### src/rtl/fft_stage_scheduler.sv
// Address and twiddle sequencer for an in-place radix-2 DIT FFT over the sample RAM.
// Issues butterfly read pairs stage by stage and replays them as write-backs PIPE_LAT cycles later.
module fft_stage_scheduler #(
   parameter int ADDR_WIDTH = 12,
   parameter int PIPE_LAT   = 4
) (
   input  logic                  i_clk,
   input  logic                  i_rst,
   input  logic                  i_DATA_LOADED,
   input  logic [3:0]            i_LOG2N,
   input  logic                  i_HOLD,
   output logic                  o_RD_EN,
   output logic [ADDR_WIDTH-1:0] o_RD_ADDR_A,
   output logic [ADDR_WIDTH-1:0] o_RD_ADDR_B,
   output logic [ADDR_WIDTH-2:0] o_TWIDDLE_IDX,
   output logic                  o_WR_EN,
   output logic [ADDR_WIDTH-1:0] o_WR_ADDR_A,
   output logic [ADDR_WIDTH-1:0] o_WR_ADDR_B,
   output logic [3:0]            o_STAGE,
   output logic                  o_BUSY,
   output logic                  o_CALC_END,
   output logic                  o_ERR
);

   typedef enum logic [1:0] {IDLE, ISSUE, DRAIN, DONE} state_t;

   localparam logic [4:0] MAX_LOG2N = 5'(ADDR_WIDTH);
   // Every delay-line slot except the output one; the output slot is the write-back happening now.
   localparam logic [PIPE_LAT-1:0] EARLY_MASK = PIPE_LAT'((64'd1 << (PIPE_LAT - 1)) - 64'd1);

   state_t                state;
   logic [3:0]            log2n_q;
   logic [3:0]            stage_q;
   logic [ADDR_WIDTH-1:0] k_q;
   logic                  busy_q;
   logic                  calc_end_q;
   logic                  err_q;

   logic [PIPE_LAT-1:0]   dl_vld;
   logic [ADDR_WIDTH-1:0] dl_a [PIPE_LAT];
   logic [ADDR_WIDTH-1:0] dl_b [PIPE_LAT];

   logic [ADDR_WIDTH-1:0] half;
   logic [ADDR_WIDTH-1:0] j_idx;
   logic [ADDR_WIDTH-1:0] addr_a;
   logic [ADDR_WIDTH-1:0] addr_b;
   logic [ADDR_WIDTH-2:0] twid;
   logic [ADDR_WIDTH-1:0] last_k;
   logic                  issue;
   logic                  pending;
   logic                  start_ok;

   always_comb begin
      half     = ADDR_WIDTH'(1) << stage_q;
      j_idx    = k_q & (half - ADDR_WIDTH'(1));
      addr_a   = ((k_q >> stage_q) << (stage_q + 4'd1)) + j_idx;
      addr_b   = addr_a + half;
      twid     = (ADDR_WIDTH-1)'(j_idx << (log2n_q - 4'd1 - stage_q));
      last_k   = (ADDR_WIDTH'(1) << (log2n_q - 4'd1)) - ADDR_WIDTH'(1);
      issue    = (state == ISSUE) && !i_HOLD;
      pending  = |(dl_vld & EARLY_MASK);
      start_ok = (i_LOG2N != 4'd0) && ({1'b0, i_LOG2N} <= MAX_LOG2N);
   end

   always_ff @(posedge i_clk) begin
      if (i_rst) begin
         dl_vld <= '0;
         for (int unsigned i = 0; i < PIPE_LAT; i++) begin
            dl_a[i] <= '0;
            dl_b[i] <= '0;
         end
      end else begin
         dl_vld[0] <= issue;
         dl_a[0]   <= issue ? addr_a : '0;
         dl_b[0]   <= issue ? addr_b : '0;
         for (int unsigned i = 1; i < PIPE_LAT; i++) begin
            dl_vld[i] <= dl_vld[i-1];
            dl_a[i]   <= dl_a[i-1];
            dl_b[i]   <= dl_b[i-1];
         end
      end
   end

   always_ff @(posedge i_clk) begin
      if (i_rst) begin
         state      <= IDLE;
         log2n_q    <= '0;
         stage_q    <= '0;
         k_q        <= '0;
         busy_q     <= 1'b0;
         calc_end_q <= 1'b0;
         err_q      <= 1'b0;
      end else begin
         calc_end_q <= 1'b0;
         err_q      <= 1'b0;
         case (state)
            IDLE: begin
               if (i_DATA_LOADED) begin
                  if (start_ok) begin
                     log2n_q <= i_LOG2N;
                     stage_q <= '0;
                     k_q     <= '0;
                     busy_q  <= 1'b1;
                     state   <= ISSUE;
                  end else begin
                     err_q <= 1'b1;
                  end
               end
            end
            ISSUE: begin
               if (!i_HOLD) begin
                  if (k_q == last_k) begin
                     k_q   <= '0;
                     state <= DRAIN;
                  end else begin
                     k_q <= k_q + ADDR_WIDTH'(1);
                  end
               end
            end
            DRAIN: begin
               if (!pending) begin
                  if (stage_q == log2n_q - 4'd1) begin
                     calc_end_q <= 1'b1;
                     state      <= DONE;
                  end else begin
                     stage_q <= stage_q + 4'd1;
                     state   <= ISSUE;
                  end
               end
            end
            DONE: begin
               busy_q  <= 1'b0;
               stage_q <= '0;
               state   <= IDLE;
            end
            default: state <= IDLE;
         endcase
      end
   end

   assign o_RD_EN       = issue;
   assign o_RD_ADDR_A   = issue ? addr_a : '0;
   assign o_RD_ADDR_B   = issue ? addr_b : '0;
   assign o_TWIDDLE_IDX = issue ? twid : '0;
   assign o_WR_EN       = dl_vld[PIPE_LAT-1];
   assign o_WR_ADDR_A   = dl_a[PIPE_LAT-1];
   assign o_WR_ADDR_B   = dl_b[PIPE_LAT-1];
   assign o_STAGE       = stage_q;
   assign o_BUSY        = busy_q;
   assign o_CALC_END    = calc_end_q;
   assign o_ERR         = err_q;

endmodule
### config.mk
export PLATFORM = ihp-sg13g2
export DESIGN_NAME = fft_stage_scheduler
export DESIGN_NICKNAME = d
export VERILOG_FILES = /design/src/rtl/fft_stage_scheduler.sv
export SDC_FILE = /design/constraint.sdc
export NUM_CORES = 1
export LEC_CHECK = 0
export ABC_AREA = 0
export ABC_CLOCK_PERIOD_IN_PS = 4100
export BUFFER_PORTS_ARGS = -buffer_cell sg13g2_buf_4
export CORE_MARGIN = 22
export CORE_UTILIZATION = 34
export DETAILED_ROUTE_END_ITERATION = 8
export PLACE_DENSITY = 0.58
export SLEW_MARGIN = 20
export SYNTH_ARGS = -nofsm -noshare
export SYNTH_HDL_FRONTEND = slang
export SYNTH_SLANG_ARGS = --single-unit
### constraint.sdc
create_clock -name i_clk -period 4.1 [get_ports i_clk]
set_input_delay 0.82 -clock i_clk [delete_from_list [all_inputs] [get_ports i_clk]]
set_output_delay 0.82 -clock i_clk [all_outputs]
set_load 0.02 [all_outputs]
# ---- Word-level counts from Yosys, hierarchy flattened
# Memories as Yosys holds them, arrays and structs flattened.
# Cells that the tools add are included.
dict set report word_totals {
  inputBits 8
  ff_bits 29
  ramBits 96
  memories 2
  output_inout_bits 68
  wordCells 99
}
# name depth width rd rd_ports_with_merged_regs write_ports line
set mem_list {}
lappend mem_list {dl_a 4 12 4 0 4 40} ;# logic [ADDR_WIDTH-1:0] dl_a [PIPE_LAT];
lappend mem_list {dl_b 4 12 4 0 4 41} ;# logic [ADDR_WIDTH-1:0] dl_b [PIPE_LAT];
dict set report classes {
  bitwise 12
  reduce_logical 16
  n_eq_ne 11
  mux 36
  add_sub_neg 8
  n_shift 5
  order_cmp 1
}
# cell count
set ops {}
lappend ops {{$mux 12} 14}
lappend ops {{$add 12x12->12} 2}
lappend ops {{$pmux 12 s2} 1}
lappend ops {{$shl 1x4->12 const A} 2}
lappend ops {{$mux 4} 4}
lappend ops {{$add 12x1->12 const B} 1}
lappend ops {{$and 12x12->12} 1}
lappend ops {{$eq 12x12->1} 1}
lappend ops {{$mux 2} 6}
lappend ops {{$pmux 4 s3} 1}
lappend ops {{$shl 12x4->11} 1}
lappend ops {{$shl 12x4->12} 1}
lappend ops {{$shr 12x4->12} 1}
lappend ops {{$sub 12x1->12 const B} 1}
lappend ops {{$sub 12x2->12 const B} 1}
lappend ops {{$mux 11} 1}
lappend ops {{$ne 2x2->1 const B} 5}
lappend ops {{$reduce_and 5->1} 2}
lappend ops {{$or 1x1->1} 8}
lappend ops {{$pmux 2 s4} 1}
lappend ops {{$mux 1} 7}
lappend ops {{$reduce_and 3->1} 2}
lappend ops {{$reduce_or 3->1} 2}
lappend ops {{$reduce_or 5->1} 1}
lappend ops {{17 further kinds} 22}

# ---- Longest topological paths before layout
# Gate-level depths: netlist of run 1.
dict set report logic_depth {
  depth_word 7
  ltp_mapped 10
  ltp_nobuf 7
}

# ---- Worst setup path before layout of run 1
# OpenSTA, ideal clock, no wires.
dict set report synth_path {
  path_kind {input to output}
  start {in i_HOLD}
  end {out o_TWIDDLE_IDX[0]}
  required_ns 3.280
  t_arrival_ns 1.509
  cell_stages 5
  setup_slack_ns 1.771
  path_cell_list {or2_1 -> buf_2 -> inv_1 -> nand3_1 -> nor2_1}
}
dict set report synth_between {
  elab_chain_cells 3
}
# item line
set synth_rtl {}
lappend synth_rtl {{start: declaration} 11} ;# input logic i_HOLD,
lappend synth_rtl {{$logic_not 1->1} n/a}
lappend synth_rtl {{$logic_and 1x1->1} 60} ;# issue = (state == ISSUE) && !i_HOLD;
lappend synth_rtl {{named net o_RD_EN} 12} ;# output logic o_RD_EN,
lappend synth_rtl {{$mux 11} 144} ;# assign o_TWIDDLE_IDX = issue ? twid : '0;
lappend synth_rtl {{end: declaration} 15} ;# output logic [ADDR_WIDTH-2:0] o_TWIDDLE_IDX,
# The timed path passes the listed nets, and every way through them passes these cells.

# ---- Worst setup path in the final report of run 1
dict set report layout_path {
  start {reg stage_q[1], in the netlist o_STAGE[1]}
  end {out o_RD_ADDR_B[11]}
}
dict set report layout_between {
  elab_chain_cells 6
  elab_cells_between_ends 9
  classes_between {4 x add/sub; 3 x shift; 1 x mux; 1 x bitwise}
}
# item line
set layout_rtl {}
lappend layout_rtl {{start: declaration} 33} ;# logic [3:0] stage_q;
lappend layout_rtl {{start signal: assignment} 126} ;# stage_q <= stage_q + 4'd1;
lappend layout_rtl {{$shl 1x4->12} 54} ;# half = ADDR_WIDTH'(1) << stage_q;
lappend layout_rtl {{$sub 12x1->12} 55} ;# j_idx = k_q & (half - ADDR_WIDTH'(1));
lappend layout_rtl {{$and 12x12->12} 55}
lappend layout_rtl {{$add 12x12->12} 56} ;# addr_a = ((k_q >> stage_q) << (stage_q + 4'd1)) + j_idx;
lappend layout_rtl {{$add 12x12->12 (*)} 57} ;# addr_b = addr_a + half;
lappend layout_rtl {{$mux 12 (*)} 143} ;# assign o_RD_ADDR_B = issue ? addr_b : '0;
lappend layout_rtl {{end: declaration} 14} ;# output logic [ADDR_WIDTH-1:0] o_RD_ADDR_B,
# Mark *: on every way between the ends. The rest lies on a longest branch, timed or not.

==> flow_metrics.tcl, run 1 <==
set metrics [dict create \
    status "finished with violations" \
    violations "max-fanout violations" \
    synth_simple_gate_area_share_pct 25.7 \
    drive_above_1_share_pct 12.0 \
    cts_tree "built" \
    worstPathMaxFanout 8 \
    grt_util_all_layers_pct 6.70 \
    drc_errors 0 \
    worst_pin_slew_ns 0.617 \
    cts.sinks 125 \
    htreeDepth 5 \
    synth_flop_cell "dfrbpq_1" \
    cts_root_buf "buf_8" \
    synth_area_leaders "dfrbpq_1 47%, nor2b_1 6.0%, a21oi_1 3.8%" \
    p_leak_nw 1420 \
    fin_crit_ns 3.28 \
    hold_buffers 0 \
    synth_common_cells "125 x dfrbpq_1, 86 x nor2b_1, 64 x nor2_1, 62 x nand2_1, 55 x a21oi_1" \
    max_cap_violations 0 \
    finalSetupTns_ns 0 \
    finalSetupViolations 0 \
    dieArea_mm2 0.0578 \
    finalNetCount 1075 \
    synth-seq-cells 125 \
    finalClockSkew_ns 0.0114 \
    synth_cell_type_count 35 \
    cp_num_buf_inv 3 \
    core_region_area_mm2 0.0378 \
    slew_viol_final 0 \
    syn_inst 814 \
    cpLargestDelayFamily "compound AO/OA/AOI/OAI gates" \
    routed_wl_mm 28.7 \
    maxSlewHeadroom_pct 75.4 \
    fmax_ghz 0.305 \
    yosys_warnings 1 \
    clk_pin_slew_ns 0.03 \
    syn2layout_area_growth_pct 25.1 \
    hp-class "reg -> reg" \
    cpPeakStageDelay_ns 0.37 \
    wl_metal4_mm 1.83 \
    drt_pass1_iterations 5 \
    cp_cell_sequence "buf_1 -> buf_1 -> mux2_1 -> mux4_1 -> a221oi_1 -> a21oi_2 -> a221oi_1 -> a21oi_1 -> buf_4" \
    grt_max_degree 17 \
    taps 0 \
    drt-initial-drc-count 345 \
    die-width_um 240 \
    p_per_area_mw_per_mm2 209 \
    synthMuxAreaShare_pct 6.06 \
    dpl_cell_area_mm2 0.0149 \
    gp_congestion 0.542 \
    postCtsSetupBuffers 0 \
    ir_drop_mv 12.4 \
    dp_hpwl_mm 22.4 \
    ioPinCount 76 \
    layout_worst_path_cycle_share_pct 80.1 \
    wl_metal3_mm 13.1 \
    antenna_left 0 \
    synth_top_area_share_pct 46.7 \
    drv_fanout 1 \
    synth-compound-area-share_pct 11.5 \
    rsz0062_at_grt "false" \
    port_buffers 75 \
    grt_pass1_vias 6495 \
    row_count 51 \
    highest_layer "Metal5" \
    num_antenna_cells 0 \
    via_per_inst 5.94 \
    grt_pass1_wl_mm 44.5 \
    clk_latency_ns 0.37 \
    antenna_found_initial 0 \
    finalHoldViolations 0 \
    slowest_stage "a221oi_1" \
    critPathArrivalTime_ns 2.46 \
    wl_per_cell_um 26.9 \
    die_h_um 240 \
    start_util_pct 34.7 \
    post_cts_resized 0 \
    worst_setup_path_start_kind "flop" \
    vias 6348 \
    end_kind "primary output" \
    yosysMostFrequentCell "dfrbpq_1" \
    numCtsBuffers 49 \
    yosys.area.top_type "dfrbpq_1" \
    synth_seq_area_share_pct 46.7 \
    synth_comb_area_leader "simple AND/OR/NAND/NOR gates" \
    design_area_mm2 0.0164 \
    synth_xor_area_share_pct 2.99 \
    synth_area_mm2 0.0131 \
    syn_avg_cell_area_um2 16.1 \
    crit_required_ns 3.28 \
    critPathKind "reg -> out" \
    routedLengthmetal2_mm 13.8 \
    grt-ovfl-total 0 \
    clock_path_buffers 3 \
]
metrics by stage:
stage	hold slack, ns	total power, mW	setup slack (ns)	utilization [%]	cells
after global placement	0.248	1.83	1.26	39.4	1016
after global routing	0.245	3.56	0.650	43.4	1068
after detailed placement	0.248	1.83	1.21	39.4	1016
after CTS	0.234	3.47	0.816	43.4	1068
after floorplan	0.246	1.80	1.77	-	938
final	0.251	3.44	0.816	43.4	1068
logic make-up after synthesis:
family,count (synthesis)
xor gates and xnor gates,27
muxes,35
AOI/OAI and AO/OA,149
and+or+nand+nor,378
buffers and inverters,99
other,1
DFF,125
routing by layer:
metal	global-route usage (%)	up-vias
Metal1	-	3292
Metal2	15.8	2768
Metal3	11.2	273
Metal4	0.371	15
Metal5	0	-
worst paths after layout:
| kind | slack [ns] | endpoint | depth (start not counted) | startpoint |
|---|---|---|---|---|
| max | 0.82 | o_RD_ADDR_B[11] | 9 | o_STAGE[1] |
| min | 0.25 | dl_b[1][10] | 1 | dl_b[0][10] |
| max reg2reg | 1.78 | o_STAGE[2] | 9 | log2n_q[0] |
| min reg2reg | 0.25 | dl_b[1][10] | 1 | dl_b[0][10] |
registers in the layout, summed over array words and instances, names as in the netlist, 2 cells and up:
name and cells:
dl_a 48, k_q 12, dl_b 48, state 2
o_STAGE 4, log2n_q 4, dl_vld 4
worst reg2reg max path, stage by stage (launching register included):
cell and delay, ns:
dfrbpq_1 0.21, buf_1 0.14, buf_1 0.19, buf_1 0.17, xor2_1 0.53, inv_1 0.19, nor3_1 0.23, a21o_1 0.27
mux2_1 0.20, a21oi_1 0.07
where the power goes:
part / switching, mW / internal [mW] / total (mW)
Clock: 0.463 / 1.16 / 1.62
Sequential: 0.00504 / 1.66 / 1.67
Combinational: 0.0909 / 0.0562 / 0.147
Total: 0.559 / 2.88 / 3.44
final cells by class:
class | count | area [µm²]
Fill cell | 2314 | 21400
Tie cell | 125 | 907
Timing Repair Buffer | 154 | 1660
Clock inverter | 3 | 16.3
Clock buffer | 49 | 1500
Sequential cell | 125 | 6120
Multi-Input combinational cell | 589 | 6060
Inverter | 23 | 125
layout by cell type (no fill, tap or decap), drive strengths merged:
cell type  netlist  layout
nand3           33      33
nor3            41      41
tiehi            1     125
inv             23      26
nor2            64      64
dfrbpq         125     125
nand4            8       8
a22oi           15      15
xnor2           22      22
nand2b          15      15
nor2b           87      87
buf             76     203
a21o            12      12
or3              4       4
a21oi           56      56
and3             3       3
nor4            21      21
nand3b           4       4
mux4             8       8
or2              9       9
and4             5       5
or4              4       4
and2            18      18
xor2             5       5
mux2            27      27
nand2           62      62
o21ai           51      51
a221oi          15      15
Note: power is estimated with default switching activity, not from simulation.
==> run 2: changes to the inputs <==
--- a/config.mk
+++ b/config.mk
@@ -6,7 +6,7 @@
 export NUM_CORES = 1
 export LEC_CHECK = 0
 export ABC_AREA = 0
-export ABC_CLOCK_PERIOD_IN_PS = 4100
+export ABC_CLOCK_PERIOD_IN_PS = 3050
 export BUFFER_PORTS_ARGS = -buffer_cell sg13g2_buf_4
 export CORE_MARGIN = 22
 export CORE_UTILIZATION = 34
==> constraint.sdc (replaced) <==
create_clock -name i_clk -period 3.05 [get_ports i_clk]
set_input_delay 0.61 -clock i_clk [delete_from_list [all_inputs] [get_ports i_clk]]
set_output_delay 0.61 -clock i_clk [all_outputs]
set_load 0.02 [all_outputs]
==> run 2 against run 1 <==
Compared with the run above: largest cell class unchanged; utilization up 0.32 points; routed wire length increased by 2.1%; combinational power grew 41%; flip-flop and latch count did not move; the flow still finishes with violations (max-fanout violations); sequential share of layout area is 0.27 points lower; first-iteration DRC count up 32%; global-route usage grew 0.18 points; power rose by 35%; clock power is 35% higher.
==> flow_metrics.tcl, run 2 (synthesis gave the netlist of run 1 again) <==
set metrics [dict create \
    row_count 51 \
    violations "max-fanout violations" \
    start_util_pct 34.7 \
    internal_power_mw 3.87 \
    pwr-share-seq_pct 48.4 \
    p_leak_nw 1420 \
    clk_pin_slew_ns 0.03 \
    clk_latency_ns 0.37 \
    layout_worst_path_cycle_share_pct 93.8 \
    cpLargestDelayFamily "simple AND/OR/NAND/NOR gates" \
    drc_errors 0 \
    maxSlewHeadroom_pct 84.1 \
    core_region_area_mm2 0.0378 \
    dp_hpwl_mm 22.6 \
    hold_buffers 0 \
    p_switching_mw 0.763 \
    cts_tree "built" \
    slew_viol_final 0 \
    worst_setup_path_start_kind "flop" \
    n_fill_cell 2295 \
    wl_metal3_mm 13.4 \
    mostFrequentLayoutCells "125 x dfrbpq_1, 125 x tiehi, 86 x nor2b_1" \
    hp-class "reg -> reg" \
    vias 6417 \
    grt_pass1_wl_mm 45.1 \
    ir_drop_mv 5.72 \
    via_per_inst 5.95 \
    finalClockSkew_ns 0.0111 \
    finalHoldViolations 0 \
    cts.sinks 125 \
    grt_max_degree 17 \
    htreeDepth 5 \
    worstPathMaxFanout 8 \
    antenna_left 0 \
    syn2layout_area_growth_pct 26.1 \
    status "finished with violations" \
    routed_wl_mm 29.3 \
    critPathKind "reg -> out" \
    cp_num_buf_inv 3 \
    rsz0062_at_grt "false" \
    top_regs "dl_a: 48 flops, dl_b: 48 flops, k_q: 12 flops" \
    fin_util_pct 43.8 \
    drt_pass1_iterations 5 \
    slowest_stage "a221oi_1" \
    finalSetupViolations 0 \
    crit_required_ns 2.44 \
    wl_per_cell_um 27.2 \
    port_buffers 75 \
    clock_path_buffers 3 \
    die_h_um 240 \
    grt_util_all_layers_pct 6.88 \
    numCtsBuffers 49 \
    drt-initial-drc-count 456 \
    gp_congestion 0.538 \
    finalSetupTns_ns 0 \
    taps 0 \
    combPwrFrac_pct 4.5 \
    routedLengthmetal2_mm 14.1 \
    fin_crit_ns 2.86 \
    worst_pin_slew_ns 0.400 \
    end_kind "primary output" \
    cts_root_buf "buf_8" \
    critPathArrivalTime_ns 2.25 \
    die-width_um 240 \
    finalNetCount 1085 \
    cpPeakStageDelay_ns 0.33 \
    p_clk_share_pct 47.2 \
    antenna_found_initial 0 \
    whs_ns 0.246 \
    num_antenna_cells 0 \
    ioPinCount 76 \
    wl_metal4_mm 1.68 \
    grt_pass1_vias 6415 \
    cp_cell_sequence "buf_1 -> buf_1 -> nor2b_1 -> nand3_1 -> and4_1 -> nand3_1 -> a221oi_1 -> a21oi_1 -> buf_4" \
    grt-ovfl-total 0 \
    dieArea_mm2 0.0578 \
    fmax_ghz 0.350 \
    max_cap_violations 0 \
    drive_above_1_share_pct 12.6 \
    p_per_area_mw_per_mm2 281 \
    drv_fanout 1 \
    swShare_pct 16.5 \
]
[run 2: power groups by stage]
stage          clock [mW]  sequential [mW]  combinational [mW]
2_1_floorplan           0             2.26               0.158
3_3_place_gp            0             2.26               0.194
3_5_place_dp            0             2.26               0.196
4_1_cts              2.23             2.24               0.196
5_1_grt              2.32             2.24               0.229
6_report             2.19             2.24               0.207
[run 2: repair_timing]
action,in CTS,in global routing
endpoints found under the setup margin,0,13
resized for setup,0,2
endpoints found under the hold margin,0,0
setup buffers,0,7
[run 2: cell type report]
class                           count  area, µm²  area share (%)
Inverter                           23        125           0.758
Sequential cell                   125       6120            37.1
Clock inverter                      3       16.3          0.0988
Timing Repair Buffer              164       1760            10.7
Tie cell                          125        907            5.49
Clock buffer                       49       1500            9.10
Multi-Input combinational cell    589       6090            36.8
[run 2: routing by layer]
layer | share of wire [%] | track usage [%]
Metal2 | 48 | 16.5
Metal3 | 46 | 11.3
Metal5 | 0.33 | 0
Metal4 | 5.7 | 0.371
[run 2: through the flow]
stage                     instance area, µm²  worst slack (ns)  instances  total power, mW
after floorplan                        14000             0.934        938             2.41
after global placement                 14900             0.521       1019             2.45
after detailed placement               14900             0.495       1019             2.46
after CTS                              16400            0.0810       1071             4.67
after global routing                   16500            0.0415       1078             4.79
final                                  16500             0.189       1078             4.64
[run 2: path summary, 6_finish.rpt]
path               endpoint  depth (start not counted)        from  slack (ns)
min              dl_b[2][1]                          1  dl_b[1][1]        0.25
min reg2reg      dl_b[2][1]                          1  dl_b[1][1]        0.25
max reg2reg      o_STAGE[2]                          9  log2n_q[0]        0.90
max          o_RD_ADDR_B[6]                          9  o_STAGE[1]        0.19
==> run 3: changes to the inputs <==
--- a/config.mk
+++ b/config.mk
@@ -12,6 +12,7 @@
 export CORE_UTILIZATION = 34
 export DETAILED_ROUTE_END_ITERATION = 8
 export PLACE_DENSITY = 0.58
+export REMOVE_ABC_BUFFERS = 1
 export SLEW_MARGIN = 20
 export SYNTH_ARGS = -nofsm -noshare
 export SYNTH_HDL_FRONTEND = slang
==> run 3 against run 2 <==
Compared with the run above: the flow still finishes with violations (max-fanout violations); power decreased by 0.33%; fmax rose by 0.21%; routed wire length decreased by 1.1%; register-to-register slack improved by 0.04 ns; non-clock buffer count down 2; clock power hardly changed; cell count shrank 0.19%; clock skew increased by 0.019 ns; final area is 0.16% lower; count of clock-buffer cells in the layout unchanged; via count shrank 0.81%; critical path depth is 1 higher; critical endpoint is now o_TWIDDLE_IDX[5]; largest cell class unchanged; highest routed layer unchanged.
==> flow_metrics.tcl, run 3 (synthesis gave the netlist of run 1 again) <==
set metrics [dict create \
    max_cap_violations 0 \
    post-place-ws_ns 0.508 \
    hold_depth 1 \
    dp_hpwl_mm 22.4 \
    setup_ws_ns 0.195 \
    multi_input_area_mm2 0.00609 \
    clk_latency_ns 0.38 \
    die-width_um 240 \
    violations "max-fanout violations" \
    antenna_found_initial 0 \
    antenna_left 0 \
    taps 0 \
    grt_pass1_wl_mm 43.8 \
    start_util_pct 34.7 \
    p_leak_nw 1420 \
    finalClockSkew_ns 0.0301 \
    clock_path_buffers 3 \
    end_kind "primary output" \
    drive_above_1_share_pct 12.7 \
    clk_pin_slew_ns 0.03 \
    hp-class "reg -> reg" \
    core_region_area_mm2 0.0378 \
    grt_max_degree 17 \
    n_fill_cell 2313 \
    regArea_mm2 0.00612 \
    finalHoldViolations 0 \
    ioPinCount 76 \
    slowest_stage "mux4_1" \
    num_antenna_cells 0 \
    p_per_area_mw_per_mm2 280 \
    gp_congestion 0.522 \
    drt_pass1_iterations 5 \
    finalSetupViolations 0 \
    layout_worst_path_cycle_share_pct 93.6 \
    rr_worst_depth 10 \
    grt_pass1_vias 6288 \
    critPathKind "reg -> out" \
    drv_fanout 1 \
    slew_viol_final 0 \
    p_total_mw 4.62 \
    drc_errors 0 \
    drt-initial-drc-count 370 \
    mostFrequentLayoutCells "125 x dfrbpq_1, 125 x tiehi, 86 x nor2b_1" \
    port_buffers 75 \
    grt_util_all_layers_pct 6.61 \
    finalNetCount 1083 \
    critPathArrivalTime_ns 2.24 \
    wl_per_cell_um 27.0 \
    grt-ovfl-total 0 \
    status "finished with violations" \
    worst_setup_path_start_kind "flop" \
    numCtsBuffers 49 \
    fin_crit_ns 2.85 \
    die_h_um 240 \
    ir_drop_mv 6.25 \
    top_regs "dl_a: 48 flops, dl_b: 48 flops, k_q: 12 flops" \
    dpl_cell_area_mm2 0.0149 \
    cp_cell_sequence "buf_2 -> buf_1 -> buf_1 -> o21ai_1 -> nand2_1 -> nand2_1 -> mux4_1 -> mux2_1 -> nor2_1 -> buf_4" \
    cts.sinks 125 \
    fmax_ghz 0.350 \
    finalSetupTns_ns 0 \
    routed_wl_mm 29.0 \
    via_per_inst 5.92 \
    design_area_mm2 0.0165 \
    htreeDepth 5 \
    cts_root_buf "buf_8" \
    row_count 51 \
    worst_pin_slew_ns 0.567 \
    vias 6365 \
    crit_required_ns 2.44 \
    dieArea_mm2 0.0578 \
    worstPathMaxFanout 8 \
    hold_buffers 0 \
    cpPeakStageDelay_ns 0.27 \
    syn2layout_area_growth_pct 25.8 \
    cts_tree "built" \
    maxSlewHeadroom_pct 77.4 \
]
## run 3: changes by cell type in the layout (fill, tap and decap cells not counted)
cell	before	now
buf_1	83	80
buf_2	5	7
buf_8	34	33
## run 3: metrics by stage
step / hold WS [ns] / util (%) / instances
final: 0.249 / 43.7 / 1076
after global routing: 0.229 / 43.7 / 1076
after CTS: 0.236 / 43.5 / 1069
after detailed placement: 0.248 / 39.5 / 1017
after global placement: 0.247 / 39.5 / 1017
after floorplan: 0.243 / - / 862
## run 3: path summary, 6_finish.rpt
check / startpoint / end / slack (ns)
worst min-delay path: dl_a[2][4] / dl_a[3][4] / 0.25
worst max-delay path: o_STAGE[0] / o_TWIDDLE_IDX[5] / 0.20
worst min register to register: dl_a[2][4] / dl_a[3][4] / 0.25
worst max register to register: log2n_q[1] / k_q[5] / 0.94
## run 3: worst max-delay path: cells and delay by family, from the launching register on
family	cells	cell delay, ns
AO/OA/AOI/OAI	1	0.15
buffers and inverters	4	0.68
flip-flops	1	0.26
multiplexers	2	0.40
AND/OR/NAND/NOR	3	0.41
## run 3: cell type report
class                           count  area share, %
Clock buffer                       49           9.12
Clock inverter                      3         0.0990
Inverter                           23          0.759
Multi-Input combinational cell    589           36.9
Sequential cell                   125           37.1
Tie cell                          125           5.50
Timing Repair Buffer              162           10.5
## run 3: metal layers
layer / GRT usage (%) / wire length (µm)
Metal2: 16.2 / 14500
Metal3: 10.7 / 12900
Metal4: 0.121 / 1520
Metal5: 0 / 64
## run 3: where the power goes
group	total [mW]	switching, mW	internal, mW
clock	2.17	0.618	1.56
sequential	2.24	0.00719	2.24
combinational	0.203	0.125	0.0784
total	4.62	0.750	3.87
## run 3: repair_timing
item | 4_1_cts | 5_1_grt
setup buffers | 0 | 7
gates resized for setup | 0 | 3
endpoints found under the setup margin | 0 | 9
